## config.mk

```make
export PLATFORM = asap7
export DESIGN_NAME = instr_fetch
export DESIGN_NICKNAME = d
export VERILOG_FILES = /design/src/rtl/instr_fetch.sv
export SDC_FILE = /design/constraint.sdc
export NUM_CORES = 1
export LEC_CHECK = 0
export BUFFER_PORTS_ARGS = -buffer_cell BUFx2_ASAP7_75t_R
export CORE_ASPECT_RATIO = 1.5
export CORE_UTILIZATION = 30
export CORNER = BC
export CTS_BUF_LIST = BUFx4_ASAP7_75t_R
export DETAILED_ROUTE_END_ITERATION = 10
export HOLD_SLACK_MARGIN = 2.0
export PLACE_DENSITY = 0.53
export SYNTH_ARGS = -nofsm -noshare
export SYNTH_HDL_FRONTEND = slang
export SYNTH_SLANG_ARGS = --single-unit
```

## constraint.sdc

```tcl
# times in ps, capacitances in fF
create_clock -name clk -period 370 [get_ports clk]
set_clock_uncertainty 5 [all_clocks]
set_input_delay 74 -clock clk [delete_from_list [all_inputs] [get_ports clk]]
set_output_delay 74 -clock clk [all_outputs]
set_load 5 [all_outputs]
```

## src/rtl/instr_fetch.sv

```systemverilog
// rtl/instr_fetch.sv - instruction-fetch stage: PC ownership, req/ack memory fetch, jump/branch redirect
//
// Ports:
//   clk, rst_n                  clock (rising edge), asynchronous active-low reset
//   imemReq, imemAddr           fetch request (held until imemAck) and word-aligned byte address
//   imemAck, imemData           memory accept strobe and fetched word (valid with imemAck)
//   stall                       downstream hold: keep the current instruction presented
//   jumpMux, jumpNextAddr       jump redirect and target (highest priority)
//   branchTaken, branchTarget   qualified branch redirect and target
//   instrValid                  instruction/opcode/funct/pcOut valid
//   instruction, opcode, funct  current word and its [31:26] / [5:0] fields
//   pcOut                       byte address of the current instruction
//   addrErr                     one-cycle pulse when a redirect target was misaligned
//   fetchCount, stallCycles     performance counters, present only with IFETCH_PERF_EN
//
// Optional feature macro: IFETCH_PERF_EN

module instr_fetch #(
    parameter int unsigned        ADDR_W   = 32,
    parameter logic [ADDR_W-1:0]  RESET_PC = '0
) (
    input  logic              clk,
    input  logic              rst_n,
    output logic              imemReq,
    output logic [ADDR_W-1:0] imemAddr,
    input  logic              imemAck,
    input  logic [31:0]       imemData,
    input  logic              stall,
    input  logic              jumpMux,
    input  logic [ADDR_W-1:0] jumpNextAddr,
    input  logic              branchTaken,
    input  logic [ADDR_W-1:0] branchTarget,
    output logic              instrValid,
    output logic [31:0]       instruction,
    output logic [5:0]        opcode,
    output logic [5:0]        funct,
    output logic [ADDR_W-1:0] pcOut,
`ifdef IFETCH_PERF_EN
    output logic [31:0]       fetchCount,
    output logic [31:0]       stallCycles,
`endif
    output logic              addrErr
);

    typedef enum logic [1:0] {
        IDLE  = 2'd0,
        REQ   = 2'd1,
        VALID = 2'd2
    } state_t;

    state_t            state;
    logic [ADDR_W-1:0] pc;
    logic              pending;
    logic [ADDR_W-1:0] pend_target;

    // Redirect decode shared by the REQ and VALID states. Jump wins over
    // branch; a misaligned target is truncated to a word boundary and flagged.
    logic              redir_now;
    logic [ADDR_W-1:0] redir_raw;
    logic [ADDR_W-1:0] redir_tgt;
    logic              redir_mis;
    logic [ADDR_W-1:0] pc_seq;

    assign redir_now = jumpMux | branchTaken;
    assign redir_raw = jumpMux ? jumpNextAddr : branchTarget;
    assign redir_tgt = {redir_raw[ADDR_W-1:2], 2'b00};
    assign redir_mis = redir_now && (redir_raw[1:0] != 2'b00);
    // Sequential successor; wraps naturally at 2^ADDR_W.
    assign pc_seq    = pc + ADDR_W'(4);

    always_ff @(posedge clk or negedge rst_n) begin
        if (!rst_n) begin
            state       <= IDLE;
            pc          <= RESET_PC;
            imemReq     <= 1'b0;
            imemAddr    <= RESET_PC;
            instrValid  <= 1'b0;
            instruction <= 32'h0;
            opcode      <= 6'h0;
            funct       <= 6'h0;
            pcOut       <= RESET_PC;
            addrErr     <= 1'b0;
            pending     <= 1'b0;
            pend_target <= RESET_PC;
`ifdef IFETCH_PERF_EN
            fetchCount  <= 32'h0;
            stallCycles <= 32'h0;
`endif
        end else begin
            addrErr <= 1'b0;
            case (state)
                IDLE: begin
                    state    <= REQ;
                    imemReq  <= 1'b1;
                    imemAddr <= pc;
                end

                REQ: begin
                    if (redir_now) begin
                        addrErr <= redir_mis;
                    end
                    if (imemAck) begin
                        if (pending || redir_now) begin
                            // The word in flight belongs to the old path: drop it
                            // and re-request at the redirect target. A redirect
                            // arriving with the ack is the newest and wins.
                            pc       <= redir_now ? redir_tgt : pend_target;
                            imemAddr <= redir_now ? redir_tgt : pend_target;
                            pending  <= 1'b0;
                            imemReq  <= 1'b1;
                        end else begin
                            instruction <= imemData;
                            opcode      <= imemData[31:26];
                            funct       <= imemData[5:0];
                            pcOut       <= pc;
                            instrValid  <= 1'b1;
                            imemReq     <= 1'b0;
                            state       <= VALID;
`ifdef IFETCH_PERF_EN
                            fetchCount  <= fetchCount + 32'd1;
`endif
                        end
                    end else if (redir_now) begin
                        // Keep the current request stable; remember the newest target.
                        pending     <= 1'b1;
                        pend_target <= redir_tgt;
                    end
                end

                VALID: begin
                    if (stall) begin
`ifdef IFETCH_PERF_EN
                        stallCycles <= stallCycles + 32'd1;
`endif
                    end else begin
                        pc         <= redir_now ? redir_tgt : pc_seq;
                        imemAddr   <= redir_now ? redir_tgt : pc_seq;
                        addrErr    <= redir_mis;
                        imemReq    <= 1'b1;
                        instrValid <= 1'b0;
                        state      <= REQ;
                    end
                end

                default: begin
                    state      <= IDLE;
                    imemReq    <= 1'b0;
                    instrValid <= 1'b0;
                end
            endcase
        end
    end

endmodule

```

==> impl_metrics.yaml, run 1 <==
status:
  status: "completed"
yosys:
  ys_types: 34
  synth-seq-cells: 166
  synth_comb_area_leader: "compound AO/OA/AOI/OAI gates"
  syn_avg_cell_area_um2: 0.1384
  synth_xor_area_share_pct: 0.4476
  ys_seq_area_share_pct: 43.90
  synth_ff_type: "DFFASRHQNx1"
  ys_async_sr_fraction_pct: 100.0
  synthCells: 1036
  synthAdderAreaFrac_pct: 0
  synth_compound_area_share_pct: 29.30
  synth.cell_area_um2: 143.3
  synthSimpleGateAreaFrac_pct: 16.91
  yosysWarnings: 1
clocking:
  clockBufferDepth: 2
  cts_hold_buf: 0
  clkTransAtPathRegs_ps: 23
  cts_buffers: 17
  clock_latency_ps: 61
  cts-resized-gates: 0
  cts_root_buffer: "BUFx4"
  cts_tree: "built"
  cts_setup_buffers: 0
  cts_sinks: 166
  cts.htree.levels: 4
critical_path:
  crit_buf_inv: 3
  required_ps: 409
  r2r-end: "pc[28]"
  critPathMaxFanout: 20
  cp_cell_sequence: "INVx1 -> AND3x1 -> AO221x2 -> BUFx3 -> AOI21x1 -> BUFx3 -> OA211x2 -> AOI22x1"
  critical_path_class: "flip-flop to flip-flop"
  path_common_cell: "BUFx3"
  r2r_setup_slack_ps: 37
  rr_startpoint: "state[0]"
  cp_slowest_cell: "DFFASRHQNx1"
  crit_path_start_kind: "flip-flop"
  path_delay_family: "buffers and inverters"
  r2r_cells: 8
  cp_data_arrival_time_ps: 371
  slowest_delay_ps: 67
  cp-end-kind: "flip-flop"
finish:
  final_cell_mix: "211 x BUFx2, 166 x DFFASRHQNx1, 166 x TIEHIx1"
  area_growth_pct: 18.44
  stdcell_area_um2: 169.8
  drive_gt1_share_pct: 36.18
  diodes: 0
  fin_cells: 1567
  finalNetCount: 1460
  postLayoutCoreUtil_pct: 36.00
  mostFrequentLayoutCell: "BUFx2"
placed_design:
  dp_hpwl_mm: 2.902
  portBuffers: 212
  gp_congestion: 0.5567
  placed_area_um2: 166.8
  post-place-cells: 1535
timing:
  slew-limit-headroom_pct: 30.73
  fin_crit_ps: 332.6
  drv_slew: 0
  timing.fmax_mhz: 3006
  hold_viol: 0
  final.setup.tns_ps: 0
  rsz0062_at_grt: "no"
  finalSetupViolations: 0
  period_share_pct: 89.90
  worst_slew_pin_slew_ps: 221.7
die:
  die_x_um: 19.85
  dieArea_um2: 571.0
  io_pins: 213
  die_y_um: 28.77
  row_count: 98
  start_util_pct: 30.40
  core_area_um2: 471.5
drt:
  wire_per_inst_um: 2.472
  ant_nets: 0
  firstDrtPassIters: 4
  dr_total_vias: 10850
  dr.first_iter.drc_count: 223
  drc: 0
  wirelength_mm: 3.873
  vias_per_cell: 6.927
grt:
  overflow: 0
  grt_max_degree: 61
  grt_first_pass_wirelength_mm: 5.684
  first_global_vias: 9460
  grt_usage_pct: 8.111
power_and_ir_drop:
  vdd_ir_drop_max_mv: 3.894
  power.density_mw_per_mm2: 21390
  fin_total_pwr_w: 0.003632
  leakagePower_nw: 79.16
job:
  maxCapViolations: 0
min_path:
  min_path_type: "input pin to asynchronous set/reset pin"
==> cell type report <==
class                           instances  area [um^2]
Sequential cell                       166        62.93
Tap cell                              196        5.715
Clock inverter                         13        1.006
Tie cell                              166        7.261
Multi-Input combinational cell        640        66.89
Fill cell                            2398        301.7
Timing Repair Buffer                  246        18.74
Inverter                              121        5.293
Clock buffer                           19        1.939
==> worst max path at each step <==
stage | start | endpoint | cells past startpoint
3_3_place_gp | state[0] | pc[28] | 8
3_5_place_dp | state[0] | pc[28] | 8
6_report | state[0] | pc[28] | 8
4_1_cts | state[0] | pc[28] | 8
2_1_floorplan | jumpMux | pc[29] | 9
5_1_grt | state[0] | pc[28] | 8
==> power by group <==
group | internal, W | leakage, nW | switching [W] | total (W)
Sequential | 0.00111 | 19.4 | 0.000286 | 0.00140
Clock | 0.000141 | 2.15 | 0.000252 | 0.000393
Combinational | 0.000762 | 57.6 | 0.00108 | 0.00184
==> stage by stage <==
stage / setup slack, ps / hold WS (ps)
after floorplan: 77.71 / 31.64
after global placement: 50.33 / 32.70
after detailed placement: 49.28 / 32.72
after CTS: 43.87 / 12.46
after global routing: 29.91 / 10.63
final: 37.37 / 14.73
==> cell usage after synthesis, types with 2 or more instances <==
| cell | number | area share, % |
|---|---|---|
| OA33x2 | 4 | 0.41 |
| AO32x1 | 2 | 0.16 |
| AOI21x1 | 27 | 2.2 |
| BUFx6f | 3 | 0.31 |
| OA21x2 | 99 | 7.0 |
| AOI22x1 | 39 | 4.0 |
| BUFx3 | 2 | 0.12 |
| AOI211x1 | 2 | 0.24 |
| AND4x1 | 4 | 0.28 |
| BUFx4f | 2 | 0.16 |
| AND3x1 | 10 | 0.61 |
| OR3x1 | 51 | 3.1 |
| OA211x2 | 32 | 2.6 |
| NOR3x1 | 2 | 0.22 |
| NAND2x1 | 96 | 5.9 |
| AND2x2 | 55 | 3.4 |
| OR5x1 | 6 | 0.49 |
| AO221x1 | 6 | 0.61 |
| OAI21x1 | 24 | 2.0 |
| OR2x2 | 12 | 0.73 |
| BUFx2 | 101 | 5.1 |
| OA22x2 | 7 | 0.71 |
| OR4x1 | 17 | 1.2 |
| OA31x2 | 3 | 0.46 |
| INVx1 | 121 | 3.7 |
| OAI22x1 | 35 | 3.6 |
| NOR2x1 | 15 | 0.92 |
| AO22x1 | 2 | 0.18 |
| DFFASRHQNx1 | 166 | 44 |
| AO21x1 | 85 | 5.2 |
| XNOR2x2 | 3 | 0.34 |
==> cells by family (layout without fill, tap and decap cells) <==
kind of cell,count (synthesis),after routing
AO/OA/AOI/OAI,367,367
AND/OR/NAND/NOR,269,269
buffers and inverters,229,399
flip-flops,166,166
XOR/XNOR,4,4
other,1,166
==> registers in the layout, indices dropped and copies added (netlist names), 2 cells and up <==
signal and flops:
pend_target 32, imemAddr 32, state 2, pc 32
instruction 32, pcOut 32
==> metal layers <==
metal | wire, um | GRT usage (%)
M2 | 1541 | 19.00
M4 | 354 | 2.390
M6 | 0 | 0
M3 | 1881 | 16.31
M5 | 96 | 1.979
M7 | 0 | 0
(Power assumes the default switching activity.)
==> run 2: changes to the inputs <==
--- a/config.mk
+++ b/config.mk
@@ -12,7 +12,7 @@
 export CTS_BUF_LIST = BUFx4_ASAP7_75t_R
 export DETAILED_ROUTE_END_ITERATION = 10
 export HOLD_SLACK_MARGIN = 2.0
-export PLACE_DENSITY = 0.53
+export PLACE_DENSITY_LB_ADDON = 0.12
 export SYNTH_ARGS = -nofsm -noshare
 export SYNTH_HDL_FRONTEND = slang
 export SYNTH_SLANG_ARGS = --single-unit
==> constraint.sdc (replaced) <==
# times in ps, capacitances in fF
create_clock -name clk -period 290 [get_ports clk]
set_clock_uncertainty 5 [all_clocks]
set_input_delay 58 -clock clk [delete_from_list [all_inputs] [get_ports clk]]
set_output_delay 58 -clock clk [all_outputs]
set_load 5 [all_outputs]
==> run 2 against run 1 <==
Compared with the run above:
- global-route usage rose by 0.42 points
- first-iteration DRC count grew 4.5%
- non-clock buffer count rose by 35
- hold slack worse by 7.1 ps
- critical path depth decreased by 1
- sequential share of layout area is 0.85 points lower
- via count up 0.41%
- sequential power increased by 20%
- register-to-register slack worse by 2 ps
- final cell count grew 2.2%
==> impl_metrics.yaml, run 2 (synthesis results as in run 1) <==
drt:
  wirelength_mm: 4.029
  dr.first_iter.drc_count: 233
  ant_nets: 0
  drc: 0
  vias_per_cell: 6.803
  firstDrtPassIters: 4
  dr_total_vias: 10900
  wire_per_inst_um: 2.515
critical_path:
  crit_path_start_kind: "flip-flop"
  critical_path_class: "flip-flop to flip-flop"
  critPathMaxFanout: 25
  required_ps: 331
  r2r_setup_slack_ps: 35
  cp-end-kind: "flip-flop"
  cp_data_arrival_time_ps: 295
finish:
  final_cell_mix: "214 x BUFx2, 166 x DFFASRHQNx1, 166 x TIEHIx1"
  final-seq-area_um2: 62.93
  diodes: 0
  finalNetCount: 1495
  area_growth_pct: 21.21
  mostFrequentLayoutCell: "BUFx2"
  multi_input_area_um2: 66.89
  drive_gt1_share_pct: 37.77
  postLayoutCoreUtil_pct: 36.85
  fillers: 2368
min_path:
  min_path_type: "input pin to flip-flop"
grt:
  grt_usage_pct: 8.529
  grt_max_degree: 58
  first_global_vias: 9795
  overflow: 0
  grt_first_pass_wirelength_mm: 5.953
clocking:
  cts_sinks: 166
  clock_latency_ps: 60
  cts_root_buffer: "BUFx4"
  clockBufferDepth: 2
  cts_tree: "built"
  cts.htree.levels: 4
  cts_buffers: 17
  clkTransAtPathRegs_ps: 22
  cts_setup_buffers: 0
power_and_ir_drop:
  power.density_mw_per_mm2: 27220
  leakagePower_nw: 82.06
  vdd_ir_drop_max_mv: 4.512
timing:
  hold_viol: 0
  rsz0062_at_grt: "no"
  fin_crit_ps: 254.6
  drv_slew: 0
  slew-limit-headroom_pct: 37.60
  fin_ws_ps: 35.43
  worst_slew_pin_slew_ps: 199.7
  final.setup.tns_ps: 0
  timing.fmax_mhz: 3928
  finalSetupViolations: 0
  period_share_pct: 87.78
die:
  die_y_um: 28.77
  die_x_um: 19.85
  io_pins: 213
  row_count: 98
  core_area_um2: 471.5
  dieArea_um2: 571.0
  start_util_pct: 30.40
placed_design:
  gp_congestion: 0.5574
  pre_cts_slack_ps: 38.49
  portBuffers: 212
  dp_hpwl_mm: 3.046
status:
  status: "completed"
job:
  maxCapViolations: 0
-- run 2: power breakdown --
group | total [W] | switching, W | internal, W
clock network | 0.000511 | 0.000340 | 0.000171
registers | 0.00168 | 0.000268 | 0.00142
logic | 0.00254 | 0.00150 | 0.00104
total | 0.00473 | 0.00211 | 0.00262
-- run 2: worst max-delay path: stages, from the launching register on --
cell         delay [ps]
DFFASRHQNx1          47
INVx1                26
BUFx3                25
NAND2x1              10
OA21x2               21
AND2x2               40
OA211x2              48
AOI22x1              11
-- run 2: final timing paths --
path | startpoint | endpoint | cells after the start
setup reg to reg | state[1] | imemAddr[12] | 7
hold reg to reg | pend_target[13] | pend_target[13] | 1
max in group asynchronous | rst_n | pcOut[2] | 3
setup / recovery | state[1] | imemAddr[12] | 7
hold / removal | branchTarget[4] | pend_target[4] | 3
min in group asynchronous | rst_n | pcOut[11] | 2
-- run 2: through the flow --
stage               total power, W  std cells  hold slack, ps  cell area [um^2]
global route              0.004906       1602           3.496             173.7
global placement          0.004253       1567           32.78             169.9
floorplan                 0.003637       1201           31.64             150.6
CTS                       0.004766       1601           3.904             173.7
detailed placement        0.004261       1567           32.82             169.9
finish                    0.004729       1602           7.638             173.7
-- run 2: area by class of cell --
type                            count  area share (%)
Clock buffer                       17          0.9987
Clock inverter                     15           1.074
Inverter                          121           3.046
Multi-Input combinational cell    640           38.50
Sequential cell                   166           36.22
Tap cell                          196           3.290
Tie cell                          166           4.179
Timing Repair Buffer              281           12.69
-- run 2: repair_timing --
action                                 4_1_cts  5_1_grt
resized for setup                            0        0
endpoints found under the hold margin        2        1
hold buffers                                 2        1
-- run 2: metal layers --
layer	wire [um]	track usage (%)
M2	1676	20.26
M3	1949	17.25
M4	333	2.438
M5	71	1.717
M6	0	0
M7	0	0
==> run 3: changes to the inputs <==
--- a/config.mk
+++ b/config.mk
@@ -9,10 +9,11 @@
 export CORE_ASPECT_RATIO = 1.5
 export CORE_UTILIZATION = 30
 export CORNER = BC
-export CTS_BUF_LIST = BUFx4_ASAP7_75t_R
+export CTS_BUF_LIST = BUFx4_ASAP7_75t_R BUFx8_ASAP7_75t_R
 export DETAILED_ROUTE_END_ITERATION = 10
 export HOLD_SLACK_MARGIN = 2.0
 export PLACE_DENSITY_LB_ADDON = 0.12
+export SKIP_CTS_REPAIR_TIMING = 1
 export SYNTH_ARGS = -nofsm -noshare
 export SYNTH_HDL_FRONTEND = slang
 export SYNTH_SLANG_ARGS = --single-unit
==> constraint.sdc (replaced) <==
# times in ps, capacitances in fF
create_clock -name clk -period 280 [get_ports clk]
set_clock_uncertainty 5 [all_clocks]
set_input_delay 56 -clock clk [delete_from_list [all_inputs] [get_ports clk]]
set_output_delay 56 -clock clk [all_outputs]
set_load 5 [all_outputs]
==> run 3 against run 2 <==
Compared with the run above:
- register-to-register slack got worse by 12 ps
- global-route usage about the same
- routed wire length about the same
- first-iteration DRC count decreased by 21%
- sequential power increased by 4%
- combinational power increased by 4%
- hold slack improved by 3.5 ps
- fmax decreased by 0.95%
- die area unchanged
- largest cell class unchanged
- largest power group unchanged
==> impl_metrics.yaml, run 3 (synthesis results as in run 1) <==
status:
  status: "completed"
grt:
  grt_usage_pct: 8.547
  grt_first_pass_wirelength_mm: 5.980
  overflow: 0
  grt_max_degree: 48
  first_global_vias: 9898
drt:
  highest_layer: "M5"
  routed-wl-m4_um: 333
  vias_per_cell: 6.851
  firstDrtPassIters: 3
  wirelength_mm: 4.028
  m2_length_mm: 1.711
  dr_total_vias: 11000
  dr.first_iter.drc_count: 184
  wl_m3_mm: 1.896
  wire_per_inst_um: 2.508
  drc: 0
  ant_nets: 0
die:
  row_count: 98
  die_y_um: 28.77
  core_area_um2: 471.5
  dieArea_um2: 571.0
  io_pins: 213
  start_util_pct: 30.40
  die_x_um: 19.85
critical_path:
  r2r-end: "imemAddr[17]"
  r2r_setup_slack_ps: 23
  cp_data_arrival_time_ps: 286
  r2r_cells: 6
  critPathMaxFanout: 34
  crit_path_start_kind: "flip-flop"
  rr_startpoint: "state[0]"
  critical_path_class: "flip-flop to flip-flop"
  cp-end-kind: "flip-flop"
  required_ps: 309
finish:
  drive_gt1_share_pct: 37.94
  finalNetCount: 1500
  diodes: 0
  area_growth_pct: 22.52
  stdcell_area_um2: 175.6
  final_cell_mix: "211 x BUFx2, 166 x DFFASRHQNx1, 166 x TIEHIx1"
  mostFrequentLayoutCell: "BUFx2"
clocking:
  clkTransAtPathRegs_ps: 14
  clockBufferDepth: 2
  cts_tree: "built"
  cts_sinks: 166
  cts.htree.levels: 4
  clock_latency_ps: 51
  cts_buffers: 17
  cts_root_buffer: "BUFx8"
timing:
  fin_crit_ps: 257.0
  hold_viol: 0
  slew-limit-headroom_pct: 56.06
  timing.fmax_mhz: 3891
  worst_slew_pin_slew_ps: 140.6
  period_share_pct: 91.79
  finalSetupViolations: 0
  drv_slew: 0
  final.setup.tns_ps: 0
  rsz0062_at_grt: "no"
min_path:
  min_path_type: "input pin to flip-flop"
  min_path_cells: 2
  holdPathEnd: "pending"
  hold_start: "imemAck"
power_and_ir_drop:
  leakagePower_nw: 84.80
  vdd_ir_drop_max_mv: 6.174
  power.density_mw_per_mm2: 28920
placed_design:
  portBuffers: 212
  placed_area_um2: 171.1
  dp_hpwl_mm: 3.050
  gp_congestion: 0.5624
job:
  maxCapViolations: 0
## run 3: routing by layer
layer / vias to the layer above / track usage [%]
M7: - / 0
M6: 0 / 0
M5: 0 / 2.007
M4: 64 / 2.597
M3: 598 / 16.60
M2: 6256 / 20.76
M1: 4085 / -
## run 3: area by class of cell
cell class / instances / area [um^2]
fill: 2462 / 295.9
multi-input combinational: 640 / 66.89
sequential: 166 / 62.93
timing repair buffer: 286 / 23.05
tie: 166 / 7.261
tap: 196 / 5.715
inverter: 121 / 5.293
clock buffer: 19 / 3.324
clock inverter: 12 / 1.152
## run 3: power breakdown
part	switching [W]	internal, W	leakage, nW
clock	0.000350	0.000328	3.56
combinational	0.00156	0.00109	61.8
sequential	0.000275	0.00147	19.4
## run 3: critical path, stage by stage, from the launching register on
cell and delay, ps:
DFFASRHQNx1 59, INVx1 24, BUFx3 45, OA211x2 51, AO21x1 16, OA21x2 18
AOI22x1 9
## run 3: worst max path at each step
stage / end / slack (ps) / startpoint
after floorplan: pc[29] / 6 / jumpMux
after global placement: imemAddr[15] / 33 / jumpMux
after detailed placement: imemAddr[25] / 33 / pc[6]
after CTS: pc[25] / 29 / pc[5]
after global routing: imemAddr[17] / 20 / state[0]
final: imemAddr[17] / 23 / state[0]
## run 3: per-stage QoR
stage	worst slack, ps	total power, W	utilization (%)	hold slack [ps]	cells
floorplan	5.713	0.003767	-	31.64	1201
global placement	32.67	0.004432	36.30	32.84	1575
detailed placement	32.75	0.004437	36.30	32.84	1575
CTS	28.75	0.005115	37.24	7.118	1606
global route	19.81	0.005258	37.24	7.233	1606
finish	22.99	0.005079	37.24	11.11	1606
